--- src/rtl/fetch_unit.sv ---
// ---------------------------------------------------------------------------
// fetch_unit
// Instruction fetch stage sitting directly upstream of decode/control.
// Owns the program counter, fetches one 32-bit instruction at a time over a
// request/response memory handshake and presents it to decode together with
// the op/funct3/funct7b5 slices the control unit consumes directly.
// PC redirects (taken branch/jump) override everything and any fetch that is
// still in flight at the time of a redirect is discarded.
//
// Optional feature macro: FETCH_MISALIGN_CHK_EN
//   defined   : a redirect to a non word-aligned target raises fetch_fault
//               (sticky until reset) and parks the unit in a halt state.
//   undefined : fetch_fault is tied low and redirect_pc[1:0] are ignored.
//
// Ports:
//   clk, rst_n       clock (rising edge) and asynchronous active-low reset
//   imem_req_*       fetch request: valid/ready handshake, word address
//   imem_rsp_*       fetch response: valid strobe and instruction word
//   instr_valid/ready, instr, instr_pc, instr_pc_plus4
//                    instruction handed to decode with its address
//   op, funct3, funct7b5
//                    instruction fields for the control unit
//   redirect_valid/pc
//                    load a new PC (branch taken or jump)
//   fetch_fault      misaligned redirect target seen (optional feature)
//
// Every output is either a register or decoded from state registers only, so
// there is no combinational path from any input to any output.
// ---------------------------------------------------------------------------
module fetch_unit #(
   parameter int              XLEN     = 32,
   parameter logic [XLEN-1:0] RESET_PC = '0
) (
   input  logic            clk,
   input  logic            rst_n,
   output logic            imem_req_valid,
   input  logic            imem_req_ready,
   output logic [XLEN-1:0] imem_req_addr,
   input  logic            imem_rsp_valid,
   input  logic [31:0]     imem_rsp_data,
   output logic            instr_valid,
   input  logic            instr_ready,
   output logic [31:0]     instr,
   output logic [XLEN-1:0] instr_pc,
   output logic [XLEN-1:0] instr_pc_plus4,
   output logic [6:0]      op,
   output logic [2:0]      funct3,
   output logic            funct7b5,
   input  logic            redirect_valid,
   input  logic [XLEN-1:0] redirect_pc,
   output logic            fetch_fault
);

`ifdef FETCH_MISALIGN_CHK_EN
   localparam bit CHK_EN = 1'b1;
`else
   localparam bit CHK_EN = 1'b0;
`endif

   localparam logic [XLEN-1:0] PC_STEP = XLEN'(4);

   typedef enum logic [2:0] {
      S_IDLE,
      S_REQ,
      S_WAIT,
      S_HOLD,
      S_DROP,
      S_HALT
   } state_t;

   state_t            state;
   logic [XLEN-1:0]   pc;
   logic [XLEN-1:0]   redirect_tgt;
   logic              redirect_bad;

   // Redirect targets are always word aligned on the way into the PC; the two
   // low bits only matter for detecting a misaligned target when the check
   // is built in, otherwise the bad-redirect flag is constant low.
   assign redirect_tgt = {redirect_pc[XLEN-1:2], 2'b00};
   assign redirect_bad = CHK_EN && redirect_valid && (redirect_pc[1:0] != 2'b00);

   // Outputs decoded from state: a request is presented only in REQ and an
   // instruction is offered to decode only in HOLD. The request address is
   // simply the PC, which holds still in REQ until accepted or redirected.
   assign imem_req_valid = (state == S_REQ);
   assign imem_req_addr  = pc;
   assign instr_valid    = (state == S_HOLD);
   assign instr_pc_plus4 = instr_pc + PC_STEP;
   assign op             = instr[6:0];
   assign funct3         = instr[14:12];
   assign funct7b5       = instr[30];

   // Main fetch sequencer. Only one request is ever outstanding. A redirect
   // always wins: it reloads the PC and, depending on whether a request is
   // already in flight, either goes straight back to REQ or passes through
   // DROP to swallow the one stale response still owed by memory.
   // In DROP a redirect that lands together with the awaited response also
   // leaves for REQ, since that response is the one being swallowed and
   // waiting for another would stall forever.
   always_ff @(posedge clk or negedge rst_n) begin
      if (!rst_n) begin
         state    <= S_IDLE;
         pc       <= RESET_PC;
         instr    <= '0;
         instr_pc <= '0;
      end else if (redirect_bad) begin
         state <= S_HALT;
      end else begin
         case (state)
            S_IDLE: begin
               state <= S_REQ;
               if (redirect_valid) pc <= redirect_tgt;
            end
            S_REQ: begin
               if (redirect_valid) begin
                  pc    <= redirect_tgt;
                  state <= imem_req_ready ? S_DROP : S_REQ;
               end else if (imem_req_ready) begin
                  state <= S_WAIT;
               end
            end
            S_WAIT: begin
               if (redirect_valid) begin
                  pc    <= redirect_tgt;
                  state <= imem_rsp_valid ? S_REQ : S_DROP;
               end else if (imem_rsp_valid) begin
                  instr    <= imem_rsp_data;
                  instr_pc <= pc;
                  pc       <= pc + PC_STEP;
                  state    <= S_HOLD;
               end
            end
            S_HOLD: begin
               if (redirect_valid) begin
                  pc    <= redirect_tgt;
                  state <= S_REQ;
               end else if (instr_ready) begin
                  state <= S_REQ;
               end
            end
            S_DROP: begin
               if (redirect_valid) pc <= redirect_tgt;
               if (imem_rsp_valid) state <= S_REQ;
            end
            S_HALT: begin
               state <= S_HALT;
            end
            default: begin
               state <= S_IDLE;
            end
         endcase
      end
   end

`ifdef FETCH_MISALIGN_CHK_EN
   logic fault_q;

   // Sticky misaligned-target flag; only reset clears it.
   always_ff @(posedge clk or negedge rst_n) begin
      if (!rst_n) begin
         fault_q <= 1'b0;
      end else if (redirect_bad) begin
         fault_q <= 1'b1;
      end
   end

   assign fetch_fault = fault_q;
`else
   assign fetch_fault = 1'b0;
`endif

endmodule

--- config.mk ---
export PLATFORM = asap7
export DESIGN_NAME = fetch_unit
export DESIGN_NICKNAME = d
export VERILOG_FILES = /design/src/rtl/fetch_unit.sv
export SDC_FILE = /design/constraint.sdc
export NUM_CORES = 1
export LEC_CHECK = 0
export BUFFER_PORTS_ARGS = -buffer_cell BUFx3_ASAP7_75t_R
export CAP_MARGIN = 20
export CELL_PAD_IN_SITES_DETAIL_PLACEMENT = 1
export CELL_PAD_IN_SITES_GLOBAL_PLACEMENT = 1
export CORE_ASPECT_RATIO = 2
export CORE_MARGIN = 1
export CORE_UTILIZATION = 36
export CORNER = TC
export DETAILED_ROUTE_END_ITERATION = 6
export PLACE_DENSITY = 0.82
export SLEW_MARGIN = 0
export SYNTH_ARGS = -nofsm -noshare
export SYNTH_HDL_FRONTEND = slang
export SYNTH_SLANG_ARGS = --single-unit
--- constraint.sdc ---
# times in ps, capacitances in fF
create_clock -name clk -period 350 [get_ports clk]
set_clock_uncertainty 20 [all_clocks]
set_input_delay 70 -clock clk [delete_from_list [all_inputs] [get_ports clk]]
set_output_delay 70 -clock clk [all_outputs]
set_load 5 [all_outputs]
==> results of run 1 <==
[worst max-delay path: stages, from the launching register on]
cell,delay (ps)
DFFASRHQNx1,64
OR5x1,61
OR4x1,51
OR2x2,35
OR3x1,38
XNOR2x2,33
BUFx6f,19
[power by group]
group | internal [mW] | total [mW] | switching (mW)
Sequential | 0.549 | 0.654 | 0.105
Clock | 0.101 | 0.231 | 0.129
Combinational | 0.772 | 1.74 | 0.968
Total | 1.42 | 2.63 | 1.20
[synth_stat cells, types with 6 or more instances]
library cell  count
OR3x1            32
AOI21x1           8
AOI22x1          15
OAI22x1           6
AND3x1           11
OAI21x1          20
OR2x2            15
AO21x1           62
INVx1            97
NAND2x1          39
NOR2x1            6
OR4x1            29
AND2x2           46
OA21x2           51
XNOR2x2          18
BUFx2            55
DFFASRHQNx1      95
[sequential cells by signal, summed over array words and instances, names as in the netlist]
name	flops
instr	32
imem_req_addr	30
instr_pc	30
state	3
[final cells by class]
class                      instances  area share (%)
sequential                        95            30.5
tie                              102            3.78
tap                              158            3.90
timing repair buffer             280            22.4
multi-input combinational        383            33.4
inverter                          97            3.59
clock buffer                       9            1.33
clock inverter                     7            1.00
[cell families after synthesis]
| group | share of synthesized area [%] |
|---|---|
| and+or+nand+nor | 20.2 |
| AOI/OAI and AO/OA | 22.5 |
| DFF | 42.9 |
| other | 0.104 |
| buffers and inverters | 10.3 |
| xor gates and xnor gates | 4.04 |
[timing repair]
action                     CTS  global route
gates cloned                 0             0
setup endpoints to repair   26            26
hold buffers                 0             0
resized for setup           51             0
setup buffers                7             5
pin swaps                   29            15
[through the flow]
step | setup WS (ps) | TNS, ps | power [mW] | area (um2)
6_report | -101 | -1921 | 2.63 | 118
5_1_grt | -113 | -2191 | 2.71 | 118
4_1_cts | -104 | -1951 | 2.64 | 118
3_5_place_dp | -39.9 | -472 | 2.34 | 113
3_3_place_gp | -37.0 | -430 | 2.33 | 113
2_1_floorplan | -65.9 | -892 | 1.76 | 88.6
[per-layer routing]
layer  share of wire, %  track usage, %  up-vias
M1                    -               -     2651
M2                   33            18.4     3850
M3                   56            22.8      367
M4                  8.0            2.86       91
M5                  3.8            2.88        0
M6                    0               0        0
M7                    0               0        -
[worst paths after layout]
path	startpoint	end	slack [ps]	depth (start not counted)
max in group asynchronous	rst_n	imem_req_addr[15]$_DFFE_PN0P_	180	2
hold reg to reg	imem_req_addr[30]$_DFFE_PN0P_	imem_req_addr[30]$_DFFE_PN0P_	49	1
setup reg to reg	state[1]$_DFFE_PN0P_	instr[7]$_DFFE_PN0P_	12	5
setup / recovery	instr_pc[5]$_DFFE_PN0P_	instr_pc_plus4[30]	-101	6
hold / removal	rst_n	imem_req_addr[19]$_DFFE_PN0P_	6	1
min in group clk	redirect_pc[10]	imem_req_addr[10]$_DFFE_PN0P_	13	3
==> reports/summary.txt, run 1 <==
Status -> complete, but fails checks
Violations in the final reports -> setup timing
Cells taking the most area after synthesis -> DFFASRHQNx1 (43%), AO21x1 (6.5%), OA21x2 (6.2%)
Share of layout cells above drive strength 1 -> 44.6%
Synth Cell Area -> 84.0 um2
Vias in the first global route -> 6839
Finish-stage setup viols -> 25
Die height -> 23.6 um
Num CTS Buffers -> 9
Via density -> 6.15
Wire length on M2 -> 787 um
P&R area growth vs syn -> 40.5%
Syn_area_per_cell -> 0.132 um2
Non-Filler Instances -> 1131
Commonest non-fill, non-tap cell in the layout -> BUFx3
Gr usage total -> 9.75%
Number of diodes -> 0
Placer Congestion -> 0.544
Row count -> 79
Max_cap viols -> 0
CTS tree -> done
Most used DFF post-synth -> DFFASRHQNx1
Initial DRC Count -> 108
Residual DRC -> 0
Core ar. -> 229 um2
Fin. Hold Viols -> 0
Total number of vias -> 6959
Asr flop ratio synth -> 100%
Leak pwr -> 94.4 nW
Final #Nets -> 1038
DP HPWL -> 1920 um
Final Cycle Share -> 129%
Multi-input combinational cell area -> 39.5 um2
Pin count of the biggest net entering global routing -> 58
Most frequent cells in the layout -> BUFx3 (249), INVx1 (97), DFFASRHQNx1 (95), TIEHIx1 (95), AO21x1 (62)
Synthesized instance count -> 636
Worst-margin pin slew -> 172 ps
Peak supply drop -> 10.2 mV
End-of-flow core utilization -> 51.5%
Hold slack -> 5.70 ps
Synth Warn # -> 1
Synth cell types -> 33
Yosys top cell by area -> DFFASRHQNx1
Critical path arrival -> 361 ps
Routed wire length -> 2410 um
Routed Antenna Nets -> 0
DR WL/cell -> 2.13 um
I/O pins -> 212
First-pass GRT wire length -> 3710 um
Initial Util -> 36.7%
Min-Delay Path Class -> in2async
Max Slew Vio Count -> 0
Die X -> 12.8 um
Sinks on Clock Net -> 95
DR WL M3 -> 1340 um
Max Root-Sink Buffers -> 2
Total grt overflow -> 0
Fin crit period -> 451 ps
Port Buf Inserts -> 202
Worst Path Max Fanout -> 5
Crit path launch type -> register
Worst setup margin -> -101 ps
Seq/Total Area, Yosys -> 42.9%
Clock transition at the registers of the reported paths -> 21 ps
Worst skew pair latency -> 58 ps
Clock Tree Root -> BUFx8
FMAX -> 2.22 GHz
WP data required -> 260 ps
Routed M4 length -> 192 um
Die area -> 302 um2
Power Dens Cells -> 22200 mW/mm2
Critical path endpoint category -> primary output
H-tree Lvls -> 3
RSZ-0062 raised after global routing -> yes
Relative slew slack -> 46.1%
Register area -> 36.0 um2
DR pass1 iterations -> 3
Filler Cells Inserted -> 1685
Dpl cells -> 1107
WS Path Type -> reg2out
Top-area cell type share of the netlist area -> 42.9%
Synth Register Bits -> 95
(Power assumes the default switching activity.)
==> run 2: changes to the inputs <==
PLACE_DENSITY = default   (was 0.82)
PLACE_DENSITY_LB_ADDON = 0.1   (was default)
SETUP_SLACK_MARGIN = 10.0   (was default)
==> reports/summary.txt, run 2 (synthesis results as in run 1) <==
RSZ-0062 raised after global routing -> yes
Crit path launch type -> register
Final #Nets -> 1039 (+0.096%)
Logic pwr share -> 66.3% (about the same)
Placer Congestion -> 0.539 (-0.79%)
Power Total -> 2.66 mW (+1.4%)
Vias in the first global route -> 6984 (+2.1%)
Routed M4 length -> 218 um (+14%)
Number of diodes -> 0 (unchanged)
DP HPWL -> 1980 um (+2.9%)
Slowest-stage cell, CP -> DFFASRHQNx1
RR Startpoint -> imem_req_addr[13]$_DFFE_PN0P_
Crit path largest cell delay -> 63 ps (about the same)
Gr usage total -> 9.81% (+0.060 points)
Pre-CTS worst setup slack -> -40.5 ps (-0.529 ps)
DR WL/cell -> 2.15 um (+0.78%)
Fin. Hold Viols -> 0 (unchanged)
First-pass GRT wire length -> 3760 um (+1.3%)
Final Cycle Share -> 128% (-1.4 points)
Total number of vias -> 6949 (-0.14%)
WS Path Type -> reg2out
Finish-stage setup viols -> 25 (unchanged)
Max_cap viols -> 0 (unchanged)
Initial DRC Count -> 111 (+2.8%)
Fin crit period -> 446 ps (-4.76 ps)
Leak pwr -> 96.2 nW (+1.8%)
Violations in the final reports -> setup timing
Commonest non-fill, non-tap cell in the layout -> BUFx3
R2r setup slk -> 27 ps (+15 ps)
Crit path cell chain -> OR5x1 > OR4x1 > OR2x2 > OR4x1 > XNOR2x1 > BUFx3
Via density -> 6.14 (-0.23%)
Critical path endpoint category -> primary output
Clock Tree Root -> BUFx8
Sinks on Clock Net -> 95 (unchanged)
Worst setup margin -> -96.4 ps (+4.76 ps)
Top sig layer -> M5
Most used cell, CP -> OR4x1
Power Dens Cells -> 22500 mW/mm2 (+0.96%)
Routed wire length -> 2430 um (+0.87%)
Cell-internal power -> 1.47 mW (+3.1%)
Row count -> 79 (unchanged)
Min-Delay Path Class -> in2async
Die area -> 302 um2 (unchanged)
Most frequent cells in the layout -> BUFx3 (242), INVx1 (96), DFFASRHQNx1 (95), TIEHIx1 (95), AO21x1 (62)
Flip-flop count of the largest register after layout -> 32 (unchanged)
Max Slew Vio Count -> 0 (unchanged)
Top delay family on crit path -> simple AND/OR/NAND/NOR gates
CTS tree -> done
Filler Cells Inserted -> 1684 (-0.059%)
Die height -> 23.6 um (unchanged)
Worst Path Buf+Inv -> 1 (unchanged)
Worst Reg-to-Reg Cells -> 6 (+1)
I/O pins -> 212 (unchanged)
FMAX -> 2.24 GHz (+1.1%)
Sequential Power Share -> 24.6% (-0.3 points)
Initial Util -> 36.7% (unchanged)
Register area -> 36.0 um2 (unchanged)
Share of layout cells above drive strength 1 -> 45.0% (+0.36 points)
Critical path arrival -> 356 ps (-5 ps)
Status -> complete, but fails checks
Worst-margin pin slew -> 97.6 ps (-74.8 ps)
Worst skew pair latency -> 57 ps (about the same)
Total grt overflow -> 0 (unchanged)
Peak supply drop -> 9.30 mV (-8.8%)
Clock transition at the registers of the reported paths -> 18 ps (-3 ps)
Port Buf Inserts -> 202 (unchanged)
Relative slew slack -> 69.5% (+23 points)
Hold slack -> 8.17 ps (+2.47 ps)
Wire length on M2 -> 796 um (+1.1%)
Largest reg by FF count -> instr
P&R area growth vs syn -> 41.1%
Worst Path Max Fanout -> 5 (unchanged)
Pin count of the biggest net entering global routing -> 71 (+22%)
Sw frac -> 44.9% (-0.92 points)
Die X -> 12.8 um (unchanged)
DR pass1 iterations -> 3 (unchanged)
WP data required -> 260 ps (about the same)
Multi-input combinational cell area -> 39.5 um2 (+0.15%)
Max Root-Sink Buffers -> 2 (unchanged)
Core ar. -> 229 um2 (unchanged)
Routed Antenna Nets -> 0 (unchanged)
Residual DRC -> 0 (unchanged)
Net Sw Power -> 1.20 mW (-0.67%)
Reg-to-Reg End -> imem_req_addr[21]$_DFFE_PN0P_
Num CTS Buffers -> 9 (unchanged)
H-tree Lvls -> 3 (unchanged)
Clk network pwr share -> 9.1% (+0.3 points)
DR WL M3 -> 1310 um (-2.3%)
## run 2: changes by cell type in the layout (fill, tap and decap cells not counted), moves of 2 or more
cell	delta
BUFx6f	+9
BUFx3	-7
BUFx2	+2
CKINVDCx5p33	-2
INVx4	+2
NOR2x1	-2
NOR2x2	+2
## run 2: timing repair
action / in CTS / in global routing
gates resized for setup: 53 / 9
hold buffers: 1 / 0
hold endpoints to repair: 18 / 0
pin swaps: 22 / 12
endpoints found under the setup margin: 26 / 31
setup buffers: 10 / 5
## run 2: cell type report
type	count	share of cell area [%]
Clock buffer	13	1.91
Clock inverter	3	0.221
Inverter	97	3.62
Multi-Input combinational cell	383	33.4
Sequential cell	95	30.4
Tap cell	158	3.89
Tie cell	102	3.76
Timing Repair Buffer	281	22.8
## run 2: per-layer routing
metal  track usage, %  vias up
M5               3.17        0
M7                  0        -
M1                  -     2652
M3               22.2      390
M6                  0        0
M4               3.39       88
M2               18.6     3819
## run 2: worst max path at each step
| stage | slack (ps) | end | cells after the start | startpoint |
|---|---|---|---|---|
| after detailed placement | -40 | instr_pc_plus4[30] | 6 | instr_pc[4]$_DFFE_PN0P_ |
| final | -96 | instr_pc_plus4[31] | 6 | instr_pc[6]$_DFFE_PN0P_ |
| after CTS | -104 | instr_pc_plus4[31] | 6 | instr_pc[2]$_DFFE_PN0P_ |
| after global routing | -113 | instr_pc_plus4[31] | 6 | instr_pc[2]$_DFFE_PN0P_ |
| after floorplan | -66 | instr_pc_plus4[31] | 6 | instr_pc[2]$_DFFE_PN0P_ |
| after global placement | -38 | instr_pc_plus4[31] | 6 | instr_pc[2]$_DFFE_PN0P_ |
## run 2: power groups by stage
stage,clock network [mW],registers [mW],logic [mW]
after global placement,0,0.658,1.68
after detailed placement,0,0.665,1.69
after CTS,0.246,0.655,1.76
after global routing,0.256,0.666,1.83
after floorplan,0,0.688,1.07
final,0.242,0.655,1.76
## run 2: metrics by stage
| step | TNS, ps | utilization, % | cell area (um2) | instances |
|---|---|---|---|---|
| 2_1_floorplan | -892 | - | 88.6 | 736 |
| 3_3_place_gp | -450 | 49.3 | 113 | 1104 |
| 3_5_place_dp | -520 | 49.3 | 113 | 1104 |
| 4_1_cts | -1994 | 51.4 | 118 | 1128 |
| 5_1_grt | -2229 | 51.7 | 119 | 1132 |
| 6_report | -1870 | 51.7 | 119 | 1132 |
